## src/rtl/model.sv

```systemverilog
`default_nettype none
// +--------------------------------------------------------------------------+
// | model : free-running Gray-code counter, one output bit toggles per clock |
// | Revision: 1.0                                                            |
// +--------------------------------------------------------------------------+

module model #(
  parameter int DATA_WIDTH = 4
) (
  input  logic                  clk,
  input  logic                  resetn,
  output logic [DATA_WIDTH-1:0] out
);

  localparam logic [DATA_WIDTH-1:0] c_ONE = {{(DATA_WIDTH-1){1'b0}}, 1'b1};

  logic [DATA_WIDTH-1:0] r_bin;
  logic [DATA_WIDTH-1:0] r_out;
  logic [DATA_WIDTH-1:0] w_bin_next;
  logic [DATA_WIDTH-1:0] w_gray_next;

  // The Gray code is formed from the incremented binary value, so the
  // registered output tracks the binary counter with no extra cycle of lag.
  assign w_bin_next  = r_bin + c_ONE;
  assign w_gray_next = w_bin_next ^ (w_bin_next >> 1);

  always_ff @(posedge clk or negedge resetn) begin
    if (!resetn) begin
      r_bin <= '0;
      r_out <= '0;
    end else begin
      r_bin <= w_bin_next;
      r_out <= w_gray_next;
    end
  end

  assign out = r_out;

endmodule

`default_nettype wire

```

## config.mk

```make
export PLATFORM = asap7
export DESIGN_NAME = model
export DESIGN_NICKNAME = d
export VERILOG_FILES = /design/src/rtl/model.sv
export SDC_FILE = /design/constraint.sdc
export NUM_CORES = 1
export LEC_CHECK = 0
export ABC_CLOCK_PERIOD_IN_PS = 328
export BUFFER_PORTS_ARGS = -buffer_cell BUFx4_ASAP7_75t_R
export CELL_PAD_IN_SITES_DETAIL_PLACEMENT = 1
export CELL_PAD_IN_SITES_GLOBAL_PLACEMENT = 2
export CORE_AREA = 0.8 0.8 4.9 5.1
export CORNER = WC
export CTS_BUF_LIST = BUFx8_ASAP7_75t_R BUFx16f_ASAP7_75t_R
export CTS_CLUSTER_SIZE = 20
export DETAILED_ROUTE_END_ITERATION = 10
export DIE_AREA = 0 0 5.7 5.9
export GPL_TIMING_DRIVEN = 0
export PLACE_DENSITY_LB_ADDON = 0.1
export SKIP_LAST_GASP = 1
export SYNTH_ARGS = -nofsm -noshare
export SYNTH_HDL_FRONTEND = slang
export SYNTH_SLANG_ARGS = --single-unit
```

## constraint.sdc

```tcl
# times in ps, capacitances in fF
create_clock -name clk -period 328 [get_ports clk]
set_clock_uncertainty 10 [all_clocks]
set_input_delay 65.6 -clock clk [delete_from_list [all_inputs] [get_ports clk]]
set_output_delay 65.6 -clock clk [all_outputs]
set_load 5 [all_outputs]
```

## asap7_excerpts/config.mk

```make
# Excerpt of asap7/config.mk
# A value set with ?= is a default, which the design's own settings replace.
export DONT_USE_CELLS          = *x1p*_ASAP7* *xp*_ASAP7*
export DONT_USE_CELLS          += SDF* ICG*
export IO_PLACER_H             ?= M4
export IO_PLACER_V             ?= M5
export MIN_ROUTING_LAYER       ?= M2
export MIN_CLK_ROUTING_LAYER   ?= M4
export MAX_ROUTING_LAYER       ?= M7
```

## asap7_excerpts/tech.lef

```lef
# Excerpt of asap7/lef/asap7_tech_1x_201209.lef
LAYER M2
  TYPE ROUTING ;
  DIRECTION HORIZONTAL ;
  WIDTH 0.018 ;
  PITCH 0.045 0.036 ;
END M2
LAYER M3
  TYPE ROUTING ;
  DIRECTION VERTICAL ;
  PITCH 0.036 ;
  WIDTH 0.018 ;
END M3
LAYER M4
  TYPE ROUTING ;
  DIRECTION HORIZONTAL ;
  PITCH 0.048 ;
  WIDTH 0.024 ;
END M4
LAYER M5
  TYPE ROUTING ;
  DIRECTION VERTICAL ;
  PITCH 0.048 ;
  WIDTH 0.024 ;
END M5
LAYER M6
  TYPE ROUTING ;
  DIRECTION HORIZONTAL ;
  PITCH 0.064 ;
  WIDTH 0.032 ;
END M6
LAYER M7
  TYPE ROUTING ;
  DIRECTION VERTICAL ;
  PITCH 0.064 ;
  WIDTH 0.032 ;
  TYPE ROUTING ;
  DIRECTION VERTICAL ;
END M7
# Excerpt of asap7/lef/asap7sc7p5t_28_R_1x_220121a.lef
SITE asap7sc7p5t
  CLASS CORE ;
  SIZE 0.054 BY 0.270 ;
END asap7sc7p5t
```

## asap7_excerpts/setRC.tcl

```tcl
# Excerpt of asap7/setRC.tcl
# Resistance in kohm and capacitance in fF, per um of wire. Final timing uses extracted values instead.
set_layer_rc -layer M2 -resistance 4.62311E-02 -capacitance 1.84542E-01
set_layer_rc -layer M3 -resistance 3.63251E-02 -capacitance 1.53955E-01
set_layer_rc -layer M4 -resistance 2.03083E-02 -capacitance 1.89434E-01
set_layer_rc -layer M5 -resistance 1.93005E-02 -capacitance 1.71593E-01
set_layer_rc -layer M6 -resistance 1.18619E-02 -capacitance 1.76146E-01
set_layer_rc -layer M7 -resistance 1.25311E-02 -capacitance 1.47030E-01
set_wire_rc -signal -resistance 3.23151E-02 -capacitance 1.73323E-01
set_wire_rc -clock -resistance 5.13971E-02 -capacitance 1.44549E-01
```

## asap7_excerpts/cells.lib

```liberty
/* Excerpt of the cell library that the flow read, with its values unchanged. It holds, for a
   selection of cell families, the type with the most total area after synthesis of run 1. It also
   covers part of the worst setup path after synthesis of run 1. Some of that path's arcs have their
   delay table, in full. The other tables are samples, cut to their first index points. All files
   have the units and conditions of the first. Other cells, attributes and tables are omitted. */
/* asap7/lib/NLDM/asap7sc7p5t_INVBUF_RVT_SS_nldm_220122.lib.gz */
library (asap7sc7p5t_INVBUF_RVT_SS_nldm_211120) {
  delay_model : table_lookup;
  capacitive_load_unit (1,ff);
  leakage_power_unit : "1pW";
  time_unit : "1ps";
  voltage_unit : "1V";
  nom_temperature : 100;
  nom_voltage : 0.63;
  operating_conditions (PVT_0P63V_100C) {
    process : 1;
    temperature : 100;
    voltage : 0.63;
  }
  lu_table_template (delay_template_7x7_x1) {
    variable_1 : input_net_transition;
    variable_2 : total_output_net_capacitance;
  }
  cell (BUFx2_ASAP7_75t_R) {
    area : 0.0729;
    pin (Y) {
      direction : output;
      function : "A";
      timing () {
        related_pin : "A";
        timing_sense : positive_unate;
        timing_type : combinational;
        cell_rise (delay_template_7x7_x1) {
          index_1 ("5, 10, 20, 40, 80, 160, 320");
          index_2 ("1.44, 2.88, 5.76, 11.52, 23.04, 46.08, 92.16");
          values ( \
            "24.4071, 29.7048, 39.3654, 58.0474, 95.0163, 168.819, 316.285", \
            "26.3042, 31.6256, 41.1868, 59.9505, 96.839, 170.67, 318.201", \
            "29.897, 35.1704, 44.8399, 63.53, 100.531, 174.337, 321.807", \
            "36.702, 41.9959, 51.6744, 70.2806, 107.291, 181.112, 328.579", \
            "46.8935, 52.3365, 62.1418, 80.8792, 117.768, 191.583, 339.081", \
            "60.9308, 66.7068, 76.5867, 95.437, 132.318, 205.994, 353.48", \
            "79.8397, 86.3696, 96.8407, 115.442, 152.355, 226.391, 373.977" \
          );
        }
      }
    }
    pin (A) {
      direction : input;
      capacitance : 0.5065;
    }
  }
  cell (INVx1_ASAP7_75t_R) {
    area : 0.04374;
    leakage_power () {
      value : 707.158;
    }
    pin (Y) {
      direction : output;
      function : "!A";
      timing () {
        related_pin : "A";
        timing_sense : negative_unate;
        timing_type : combinational;
        cell_rise (delay_template_7x7_x1) {
          index_1 ("5, 10, 20, 40, 80, 160, 320");
          index_2 ("0.72, 1.44, 2.88, 5.76, 11.52, 23.04, 46.08");
          values ( \
            "9.93603, 14.6233, 23.8787, 42.3144, 79.1168, 152.711, 299.817", \
            "11.7055, 16.4251, 25.6911, 44.1006, 80.8881, 154.471, 301.598", \
            "15.21, 20.0288, 29.3156, 47.7034, 84.4857, 158.116, 305.027", \
            "20.1677, 26.8262, 36.9058, 55.3468, 92.0173, 165.379, 312.396", \
            "26.7299, 36.0015, 49.924, 70.5385, 107.323, 180.453, 327.172", \
            "35.0102, 47.861, 67.3146, 96.2208, 137.845, 211.234, 357.597", \
            "45.5214, 63.2034, 89.6068, 130.32, 188.379, 272.288, 419.513" \
          );
        }
      }
    }
    pin (A) {
      direction : input;
      capacitance : 0.578766;
    }
  }
}
/* asap7/lib/NLDM/asap7sc7p5t_OA_RVT_SS_nldm_211120.lib.gz */
library (asap7sc7p5t_OA_RVT_SS_nldm_211120) {
  cell (OAI21x1_ASAP7_75t_R) {
    area : 0.11664;
    leakage_power () {
      value : 1909.21;
    }
    pin (Y) {
      direction : output;
      function : "(!A1 * !A2) + (!B)";
    }
    pin (A1) {
      direction : input;
      capacitance : 1.02824;
    }
    pin (A2) {
      direction : input;
      capacitance : 0.874367;
    }
    pin (B) {
      direction : input;
      capacitance : 1.16756;
    }
  }
}
/* asap7/lib/NLDM/asap7sc7p5t_SEQ_RVT_SS_nldm_220123.lib */
library (asap7sc7p5t_SEQ_RVT_SS_nldm_220123) {
  lu_table_template (delay_template_7x7) {
    variable_1 : input_net_transition;
    variable_2 : total_output_net_capacitance;
  }
  power_lut_template (passive_power_template_7x1) {
    variable_1 : input_transition_time;
  }
  cell (DFFASRHQNx1_ASAP7_75t_R) {
    area : 0.37908;
    leakage_power () {
      value : 4004.39;
    }
    pin (QN) {
      direction : output;
      function : "IQN";
      timing () {
        related_pin : "CLK";
        timing_sense : non_unate;
        timing_type : rising_edge;
        cell_fall (delay_template_7x7) {
          index_1 ("5, 10, 20, 40, 80, 160, 320");
          index_2 ("0.72, 1.44, 2.88, 5.76, 11.52, 23.04, 46.08");
          values ( \
            "80.3453, 89.6984, 103.894, 124.444, 157.11, 215.258, 327.35", \
            "82.1774, 91.5516, 105.75, 126.286, 158.988, 217.08, 329.112", \
            "85.879, 95.2297, 109.433, 129.978, 162.66, 220.817, 332.963", \
            "92.7843, 102.134, 116.347, 136.878, 169.595, 227.733, 339.94", \
            "103.8, 113.186, 127.4, 147.952, 180.674, 238.76, 350.848", \
            "119.48, 128.851, 143.06, 163.615, 196.357, 254.443, 366.515", \
            "141.763, 151.05, 165.217, 185.76, 218.484, 276.574, 388.898" \
          );
        }
      }
    }
    pin (CLK) {
      direction : input;
      capacitance : 0.433982;
      internal_power () {
        when : "(!D * !RESETN * !SETN * !QN)";
        rise_power (passive_power_template_7x1) {
          index_1 ("5, 10");
          values ( \
            "0.212268, 0.210696" \
          );
        }
      }
    }
    pin (D) {
      direction : input;
      capacitance : 0.527811;
    }
    pin (RESETN) {
      direction : input;
      capacitance : 0.704025;
    }
    pin (SETN) {
      direction : input;
      capacitance : 1.02641;
    }
    ff (IQN,IQNN) {
      clear : "!SETN";
      clocked_on : "CLK";
      next_state : "!D";
      preset : "!RESETN";
    }
  }
}
/* asap7/lib/NLDM/asap7sc7p5t_SIMPLE_RVT_SS_nldm_211120.lib.gz */
library (asap7sc7p5t_SIMPLE_RVT_SS_nldm_211120) {
  power_lut_template (power_template_7x7_x1) {
    variable_1 : input_transition_time;
    variable_2 : total_output_net_capacitance;
  }
  cell (AND2x2_ASAP7_75t_R) {
    area : 0.08748;
    leakage_power () {
      value : 2258.46;
    }
    pin (Y) {
      direction : output;
      function : "(A * B)";
    }
    pin (A) {
      direction : input;
      capacitance : 0.447496;
    }
    pin (B) {
      direction : input;
      capacitance : 0.490388;
    }
  }
  cell (XNOR2x2_ASAP7_75t_R) {
    area : 0.16038;
    leakage_power () {
      value : 3279.96;
    }
    pin (Y) {
      direction : output;
      function : "(A * B) + (!A * !B)";
      internal_power () {
        related_pin : "B";
        when : "!A";
        rise_power (power_template_7x7_x1) {
          index_1 ("5, 10");
          index_2 ("1.44, 2.88, 5.76");
          values ( \
            "0.379542, 0.384957, 0.390199", \
            "0.376069, 0.38137, 0.386632" \
          );
        }
      }
    }
    pin (A) {
      direction : input;
      capacitance : 0.902191;
    }
    pin (B) {
      direction : input;
      capacitance : 0.858791;
    }
  }
}
```

# Cells and area after synthesis of run 1, for the excerpt's cell types
# synth_cells_by_type
cell	count	total_area_um2
DFFASRHQNx1	7	2.654
XNOR2x2	2	0.321
INVx1	4	0.175
OAI21x1	1	0.117
AND2x2	1	0.087
BUFx2	1	0.073
types not in the excerpt (5)	5	0.554
total	21	3.980

# Worst setup path after synthesis of run 1, arc by arc
# Ideal clock, no wire load.
# synth_launch
kind	register to output
launch_clk_at_ps	0.0
# synth_path_arcs
cell	pins	edge_in_out	input_transition_ps	output_load_fF	arc_delay_ps
DFFASRHQNx1	CLK to QN	rise to fall	0.0	1.48	88.2
INVx1	A to Y	fall to rise	45.3	1.89	31.3
BUFx2	A to Y	rise to rise	38.4	5.00	48.6
# synth_path_end
arrival_ps	168.1
required_time_ps	252.4
setup_slack_ps	84.3

==> results of run 1 <==
## per-layer routing
layer / routed length, um / global-route usage (%) / part of all wire, %
M2: 20 / 4.27 / 36
M3: 25 / 3.94 / 45
M7: 0 / 0 / 0
M4: 5 / 1.72 / 9.1
M5: 4 / 3.02 / 7.3
M6: 0 / 0 / 0
## how the worst max path moves through the flow
stage | from | end | depth (start not counted)
after floorplan | r_bin[3] | out[3] | 2
after global placement | r_bin[3] | out[3] | 3
after detailed placement | r_bin[3] | out[3] | 3
after CTS | r_bin[3] | out[3] | 3
after global routing | r_bin[3] | out[3] | 3
final | r_bin[3] | out[3] | 3
## synth_stat cells
cell / n
OR3x1: 1
INVx1: 4
XNOR2x2: 2
DFFASRHQNx1: 7
TIEHIx1: 1
AND2x2: 1
OAI21x1: 1
NAND2x1: 1
XOR2x2: 1
XNOR2x1: 1
BUFx2: 1
## timing repair
item	in CTS	in global routing
setup buffers	1	1
pin swaps	0	0
endpoints found under the hold margin	7	0
hold buffers	1	0
resized for setup	1	0
endpoints found under the setup margin	1	1
## cell families (layout without fill, tap and decap cells)
| family | count (synthesis) | after routing |
|---|---|---|
| XOR/XNOR | 4 | 4 |
| other | 1 | 7 |
| AND/OR/NAND/NOR | 3 | 3 |
| flip-flops | 7 | 7 |
| AO/OA/AOI/OAI | 1 | 1 |
| buffers and inverters | 5 | 17 |
## cells in the final DEF, fill, tap and decap left out, drive strengths merged
cell	count
AND2	1
XNOR2	3
OR3	1
DFFASRHQN	7
INV	5
TIEHI	7
NAND2	1
XOR2	1
BUF	12
OAI21	1
## final cells by class
class                   count  area (um2)  area share [%]
inverters                   4       0.190            2.95
flip-flops and latches      7        2.65            41.3
plain buffers               1      0.0729            1.13
repair buffers              8       0.729            11.3
clock buffers               3       0.525            8.16
clock inverters             1      0.0437           0.680
well taps                  30       0.875            13.6
tie cells                   7       0.306            4.76
multi-input cells           8        1.04            16.1
## flip-flops by register name (all words and copies together) (netlist names)
name and flops:
r_bin 4, out 3
## power by group through the flow
stage	sequential, mW	clock, mW	combinational [mW]
after floorplan	0.0134	0	0.000462
after global placement	0.0134	0	0.00107
after detailed placement	0.0134	0	0.00109
after CTS	0.0132	0.0331	0.00126
after global routing	0.0132	0.0342	0.00135
final	0.0132	0.0326	0.00125
## worst reg2reg max path, stage delays in order (launching register included)
cell and delay [ps]:
DFFASRHQNx1 118, OR3x1 68, XNOR2x1 22
## per-stage QoR
stage | util (%) | instance area, um2
after floorplan | - | 4.24
after global placement | 34.3 | 5.63
after detailed placement | 34.3 | 5.63
after CTS | 38.8 | 6.36
after global routing | 39.2 | 6.43
final | 39.2 | 6.43
==> impl_metrics.py, run 1 <==
metrics = {
    "pwr": {
        "vdd_ir_drop_max_mv": 1.50,
        "p_clk_share_pct": 69.3,
        "p_seq_share_pct": 28.1,
        "switching_share_pct": 18.8,
        "pwr-share-comb_pct": 2.7,
        "p_leak_nw": 75.9,
        "p_int_mw": 0.0381,
        "switchingPower_mw": 0.00883,
        "finalPower_mw": 0.0470,
        "power_per_cell_area_mw_per_mm2": 7310,
    },
    "worst_hold_path": {
        "hold_class": "input pin to asynchronous set/reset pin",
    },
    "floorplanning": {
        "die_h_um": 5.90,
        "dieWidth_um": 5.70,
        "placementRows": 15,
        "ios": 6,
        "initial_core_util_pct": 24.3,
        "core-area_um2": 16.4,
        "die_area_um2": 33.6,
    },
    "timing": {
        "setup-tns-final_ps": 0,
        "rsz0062_at_grt": "no",
        "fin_ws_ps": 9.65,
        "fmax_mhz": 3140,
        "min_period_ps": 318,
        "holdWs_ps": 21.0,
        "setup_viol": 0,
        "maxSlewHeadroom_pct": 73.5,
        "period_share_pct": 97.1,
        "report.final.slew_viol_count": 0,
        "tightest_slew_ps": 84.8,
        "hold_viol": 0,
    },
    "placed_design": {
        "portBuffers": 5,
        "dp_slack_ps": 52.7,
        "dp_cells": 62,
        "gp_congestion": 0.459,
        "dp_hpwl_um": 41.8,
    },
    "yosys": {
        "ys_warn_count": 1,
        "synth_comb_area_leader": "XOR/XNOR gates",
        "avgSynthCellArea_um2": 0.190,
        "synthSimpleGateAreaFrac_pct": 6.59,
        "ys_seq_area_share_pct": 66.7,
        "yosysTopAreaCell": "DFFASRHQNx1",
        "synth-seq-cells": 7,
        "yosysTopAreaCellShare_pct": 66.7,
        "synth.distinct_cells": 11,
        "synth_compound_area_share_pct": 2.93,
        "synth_xor_xnor_area_share_pct": 16.5,
        "syn_area_um2": 3.98,
        "synth_area_leaders": "DFFASRHQNx1, XNOR2x2, INVx1, XNOR2x1, XOR2x2",
        "synth_fa_ha_area_share_pct": 0,
        "synthCells": 21,
    },
    "critical_path": {
        "required_ps": 252,
        "slowest_delay_ps": 97,
        "worst_ep_arrival_time_ps": 243,
        "start_kind": "flip-flop",
        "reg2reg_depth": 2,
        "critPathTopFamily": "flip-flops",
        "r2r_end": "r_bin[3]",
        "cp_slowest_cell": "DFFASRHQNx1",
        "path_max_fanout": 2,
        "crit_type": "flip-flop to output pin",
        "worst-path-buf-inv": 3,
        "r2r_slack_ps": 80,
        "end_kind": "output pin",
        "r2r_start": "r_bin[0]",
        "crit_chain": "INVx2, BUFx2, BUFx4",
    },
    "detailed_routing": {
        "drtIter0Drc": 0,
        "viasPerCell": 3.28,
        "wl_per_cell_um": 0.797,
        "drc": 0,
        "postRouteAntennaNets": 0,
        "first_pass_iters": 1,
        "vias": 226,
        "wirelength_um": 55,
    },
    "layout": {
        "n_antenna_cell": 0,
        "synthToLayoutAreaGrowth_pct": 61.6,
        "drive_gt1_share_pct": 43.6,
        "final_nets": 42,
        "layout.cells.non_filler": 69,
        "fillers": 102,
    },
    "global_routing": {
        "track_usage_pct": 2.54,
        "grt_overflow_total": 0,
        "grt_pass1_vias": 218,
        "grt_max_degree": 8,
        "grt_pass1_wl_um": 94,
    },
    "cts": {
        "clk_pin_slew_ps": 15,
        "clockRootBuffer": "BUFx8",
        "cts_buffers": 3,
        "cts_sinks": 7,
        "htreeDepth": 1,
        "clock_latency_ps": 58,
        "cts_max_path_buffers": 2,
        "cts_tree": "built",
    },
    "outcome": {
        "outcome": "finished, final reports clean",
    },
    "job": {
        "cap_viol_max_count": 0,
    },
}
Note: power is estimated with default switching activity, not from simulation.
==> run 2, diff against run 1 <==
--- a/config.mk
+++ b/config.mk
@@ -5,7 +5,7 @@
 export SDC_FILE = /design/constraint.sdc
 export NUM_CORES = 1
 export LEC_CHECK = 0
-export ABC_CLOCK_PERIOD_IN_PS = 328
+export ABC_CLOCK_PERIOD_IN_PS = 260
 export BUFFER_PORTS_ARGS = -buffer_cell BUFx4_ASAP7_75t_R
 export CELL_PAD_IN_SITES_DETAIL_PLACEMENT = 1
 export CELL_PAD_IN_SITES_GLOBAL_PLACEMENT = 2
==> constraint.sdc (replaced) <==
# times in ps, capacitances in fF
create_clock -name clk -period 260 [get_ports clk]
set_clock_uncertainty 10 [all_clocks]
set_input_delay 52 -clock clk [delete_from_list [all_inputs] [get_ports clk]]
set_output_delay 52 -clock clk [all_outputs]
set_load 5 [all_outputs]
==> run 2 against run 1 <==
  * The run now ends with setup timing unresolved
  * Via count increased by 0.44%
  * Non-clock buffer count unchanged
  * Cell area increased by 2.7%
==> impl_metrics.py, run 2 (synthesis gave the netlist of run 1 again) <==
metrics = {
    "floorplanning": {
        "dieWidth_um": 5.70,
        "die_area_um2": 33.6,
        "placementRows": 15,
        "die_h_um": 5.90,
        "initial_core_util_pct": 24.3,
        "ios": 6,
        "core-area_um2": 16.4,
    },
    "layout": {
        "final_util_pct": 40.3,
        "final_nets": 42,
        "drive_gt1_share_pct": 43.6,
        "n_antenna_cell": 0,
        "synthToLayoutAreaGrowth_pct": 65.9,
        "top_register": "r_bin",
        "final_cell_mix": "DFFASRHQNx1, TIEHIx1, INVx1, BUFx2, BUFx6f",
        "largest_reg_flops": 4,
    },
    "timing": {
        "report.final.slew_viol_count": 0,
        "fin_ws_ps": -10.3,
        "period_share_pct": 104,
        "tightest_slew_ps": 84.9,
        "setup-tns-final_ps": -10.3,
        "min_period_ps": 270,
        "maxSlewHeadroom_pct": 73.5,
        "holdWs_ps": 7.47,
        "hold_viol": 0,
        "rsz0062_at_grt": "yes",
        "fmax_mhz": 3700,
        "setup_viol": 1,
    },
    "placed_design": {
        "gp_congestion": 0.459,
        "portBuffers": 5,
        "dp_hpwl_um": 41.8,
    },
    "pwr": {
        "power_per_cell_area_mw_per_mm2": 8970,
        "finalPower_mw": 0.0592,
        "vdd_ir_drop_max_mv": 1.89,
        "p_leak_nw": 85.7,
    },
    "cts": {
        "cts_buffers": 3,
        "clk_pin_slew_ps": 15,
        "cts_tree": "built",
        "cts_sinks": 7,
        "clock_latency_ps": 58,
        "htreeDepth": 1,
        "cts_max_path_buffers": 2,
        "clockRootBuffer": "BUFx8",
    },
    "critical_path": {
        "crit_type": "flip-flop to output pin",
        "required_ps": 198,
        "start_kind": "flip-flop",
        "reg2reg_depth": 2,
        "worst_ep_arrival_time_ps": 208,
        "end_kind": "output pin",
        "path_max_fanout": 2,
        "r2r_start": "r_bin[0]",
        "r2r_slack_ps": 11,
        "r2r_end": "r_bin[3]",
    },
    "global_routing": {
        "grt_pass1_vias": 226,
        "track_usage_pct": 2.65,
        "grt_overflow_total": 0,
        "grt_pass1_wl_um": 98,
        "grt_max_degree": 8,
    },
    "job": {
        "cap_viol_max_count": 0,
    },
    "detailed_routing": {
        "wirelength_um": 56,
        "drc": 0,
        "first_pass_iters": 1,
        "postRouteAntennaNets": 0,
        "viasPerCell": 3.29,
        "drtIter0Drc": 0,
        "wl_per_cell_um": 0.812,
        "vias": 227,
    },
    "outcome": {
        "violations": "setup timing",
        "outcome": "complete, but fails checks",
    },
    "worst_hold_path": {
        "hold_class": "input pin to asynchronous set/reset pin",
    },
}
[run 2: cell count changes in the layout (fill, tap and decap cells not counted)]
| cell | change |
|---|---|
| BUFx6f | +4 |
| BUFx4 | -4 |
[run 2: what timing repair did]
action                                  CTS  global route
endpoints found under the hold margin     7             0
setup buffers                             3             0
hold buffers                              1             0
endpoints found under the setup margin    4             4
gates resized for setup                   7             2
[run 2: power breakdown]
group / switching, mW / total (mW) / internal [mW] / leakage, nW
logic: 0.00108 / 0.00157 / 0.000429 / 59.8
clock network: 0.0100 / 0.0410 / 0.0310 / 10.3
registers: 0 / 0.0166 / 0.0166 / 15.6
total: 0.0111 / 0.0592 / 0.0481 / 85.7
[run 2: how the worst max path moves through the flow]
stage               end  slack [ps]  startpoint  cells past startpoint
2_1_floorplan  r_bin[3]          20    r_bin[0]                      2
4_1_cts          out[3]         -12    r_bin[3]                      2
3_3_place_gp     out[3]           1    r_bin[3]                      3
6_report         out[3]         -10    r_bin[3]                      2
5_1_grt          out[3]         -17    r_bin[3]                      2
3_5_place_dp     out[3]          -2    r_bin[3]                      3
[run 2: cell type report]
| class | count | area [um2] |
|---|---|---|
| clock buffers | 3 | 0.525 |
| clock inverters | 1 | 0.0437 |
| fillers | 102 | 9.80 |
| inverters | 4 | 0.190 |
| multi-input cells | 8 | 1.04 |
| flip-flops and latches | 7 | 2.65 |
| well taps | 30 | 0.875 |
| tie cells | 7 | 0.306 |
| repair buffers | 9 | 0.977 |
[run 2: critical path, stage by stage (launching register included)]
cell and delay (ps):
DFFASRHQNx1 96, INVx2 22, BUFx6f 31
[run 2: stage by stage]
step / worst slack [ps] / instances / cell area (um2)
CTS: -11.8 / 69 / 6.55
floorplan: 20.1 / 27 / 4.24
detailed placement: -1.73 / 62 / 5.63
global route: -17.4 / 69 / 6.60
global placement: 1.19 / 62 / 5.63
finish: -10.3 / 69 / 6.60
[run 2: metal layers]
layer	wire (um)	up-vias	GRT usage [%]
M5	4	0	3.02
M6	0	0	0
M2	19	124	4.38
M1	-	85	-
M4	5	6	1.72
M7	0	-	0
M3	27	12	4.34
==> run 3, diff against run 2 <==
--- a/config.mk
+++ b/config.mk
@@ -11,7 +11,7 @@
 export CELL_PAD_IN_SITES_GLOBAL_PLACEMENT = 2
 export CORE_AREA = 0.8 0.8 4.9 5.1
 export CORNER = WC
-export CTS_BUF_LIST = BUFx8_ASAP7_75t_R BUFx16f_ASAP7_75t_R
+export CTS_BUF_LIST = BUFx4_ASAP7_75t_R
 export CTS_CLUSTER_SIZE = 20
 export DETAILED_ROUTE_END_ITERATION = 10
 export DIE_AREA = 0 0 5.7 5.9
==> run 3 against run 2 <==
  * The flow still finishes with violations (setup timing)
  * Power fell by 17%
  * Die area unchanged
  * Global-route usage about the same
  * Hold slack improved by 12 ps
  * Register-to-register slack is essentially flat
  * Cell count up 2.9%
  * Utilization down 0.089 points
  * First-iteration DRC count unchanged
  * Via count grew 4.0%
  * Combinational power grew 25%
  * Largest cell class unchanged
  * Largest power group unchanged
==> impl_metrics.py, run 3 (synthesis gave the netlist of run 1 again) <==
metrics = {
    "floorplanning": {
        "die_h_um": 5.90,
        "core-area_um2": 16.4,
        "placementRows": 15,
        "initial_core_util_pct": 24.3,
        "die_area_um2": 33.6,
        "dieWidth_um": 5.70,
        "ios": 6,
    },
    "cts": {
        "htreeDepth": 1,
        "clockRootBuffer": "BUFx4",
        "cts_max_path_buffers": 2,
        "clk_pin_slew_ps": 20,
        "clock_latency_ps": 65,
        "cts_buffers": 3,
        "cts_sinks": 7,
        "cts_tree": "built",
    },
    "detailed_routing": {
        "postRouteAntennaNets": 0,
        "drc": 0,
        "vias": 236,
        "wl_per_cell_um": 0.789,
        "first_pass_iters": 1,
        "viasPerCell": 3.32,
        "drtIter0Drc": 0,
        "wirelength_um": 56,
    },
    "pwr": {
        "power_per_cell_area_mw_per_mm2": 7470,
        "switching_share_pct": 21.3,
        "vdd_ir_drop_max_mv": 1.22,
        "p_int_mw": 0.0387,
        "p_seq_share_pct": 33.7,
        "p_clk_share_pct": 62.3,
        "pwr-share-comb_pct": 4.0,
        "p_leak_nw": 83.9,
        "switchingPower_mw": 0.0105,
    },
    "global_routing": {
        "busiest_layer": "M3",
        "track_usage_pct": 2.61,
        "grt_pass1_vias": 244,
        "use_m2_pct": 4.16,
        "grt_max_degree": 6,
        "grt_use_m3_pct": 4.24,
        "grt_pass1_wl_um": 98,
        "use_m4_pct": 1.85,
        "grt_overflow_total": 0,
    },
    "timing": {
        "holdWs_ps": 19.4,
        "min_period_ps": 280,
        "tightest_slew_ps": 84.9,
        "fin_ws_ps": -20.1,
        "hold_viol": 0,
        "period_share_pct": 108,
        "setup_viol": 4,
        "report.final.slew_viol_count": 0,
        "rsz0062_at_grt": "yes",
        "fmax_mhz": 3570,
        "maxSlewHeadroom_pct": 73.5,
    },
    "layout": {
        "final_nets": 44,
        "layout.cells.non_filler": 71,
        "final_util_pct": 40.2,
        "largest_reg_flops": 4,
        "final_cell_mix": "DFFASRHQNx1, TIEHIx1, BUFx2",
        "n_antenna_cell": 0,
        "synthToLayoutAreaGrowth_pct": 65.6,
        "drive_gt1_share_pct": 48.8,
        "top_register": "r_bin",
    },
    "outcome": {
        "outcome": "complete, but fails checks",
        "violations": "setup timing",
    },
    "worst_hold_path": {
        "hold_class": "input pin to asynchronous set/reset pin",
    },
    "critical_path": {
        "crit_chain": "INVx2, BUFx6f",
        "cp_slowest_cell": "DFFASRHQNx1",
        "worst_ep_arrival_time_ps": 218,
        "end_kind": "output pin",
        "start_kind": "flip-flop",
        "path_max_fanout": 2,
        "r2r_slack_ps": 11,
        "slowest_delay_ps": 99,
        "required_ps": 198,
        "crit_type": "flip-flop to output pin",
    },
    "job": {
        "cap_viol_max_count": 0,
    },
    "placed_design": {
        "dp_cells": 62,
        "gp_congestion": 0.459,
        "dp_hpwl_um": 41.8,
        "portBuffers": 5,
    },
}
==> run 3: cell count changes in the layout (fill, tap and decap cells not counted) <==
| cell | change |
|---|---|
| BUFx8 | -3 |
| BUFx2 | +2 |
| INVx1 | -1 |
| BUFx4 | +4 |
==> run 3: path summary, 6_finish.rpt <==
path                       cells past startpoint        to      from
hold / removal                                 3    out[1]    resetn
hold reg to reg                                0  r_bin[0]  r_bin[0]
setup reg to reg                               2  r_bin[3]  r_bin[0]
min in group clk                               0  r_bin[0]  r_bin[0]
setup / recovery                               2    out[3]  r_bin[3]
max in group asynchronous                      4  r_bin[2]    resetn
==> run 3: layout make-up <==
| class | instances | area (um2) |
|---|---|---|
| clock buffers | 4 | 0.408 |
| fillers | 101 | 9.81 |
| inverters | 4 | 0.190 |
| multi-input cells | 8 | 1.04 |
| flip-flops and latches | 7 | 2.65 |
| well taps | 30 | 0.875 |
| tie cells | 7 | 0.306 |
| repair buffers | 11 | 1.12 |
==> run 3: metal layers <==
layer  part of all wire [%]  wire [um]
M2                       34         19
M3                       46         26
M4                       11          6
M5                      7.1          4
M6                        0          0
M7                        0          0
==> run 3: critical path, delay by kind of cell (launching register included) <==
| kind | cells | cell delay [ps] |
|---|---|---|
| DFF | 1 | 99 |
| buffers and inverters | 2 | 53 |
==> run 3: metrics by stage <==
stage / power, mW / setup TNS, ps / worst slack, ps / instance area [um2]
after floorplan: 0.0175 / 0 / 20.1 / 4.24
after global placement: 0.0182 / 0 / 1.19 / 5.63
after detailed placement: 0.0183 / -1.73 / -1.73 / 5.63
after CTS: 0.0496 / -43.1 / -20.4 / 6.59
after global routing: 0.0509 / -66.7 / -26.4 / 6.59
final: 0.0492 / -37.1 / -20.1 / 6.59
==> run 3: repair_timing <==
action,CTS,global route
endpoints found under the hold margin,7,0
resized for setup,9,0
setup endpoints to repair,4,4
hold buffers,3,0
setup buffers,3,0
==> run 3: power groups by stage <==
stage	Combinational, mW	Clock, mW	Sequential (mW)
4_1_cts	0.00197	0.0310	0.0166
3_3_place_gp	0.00134	0	0.0169
3_5_place_dp	0.00136	0	0.0169
2_1_floorplan	0.000576	0	0.0169
6_report	0.00196	0.0307	0.0166
5_1_grt	0.00211	0.0322	0.0166
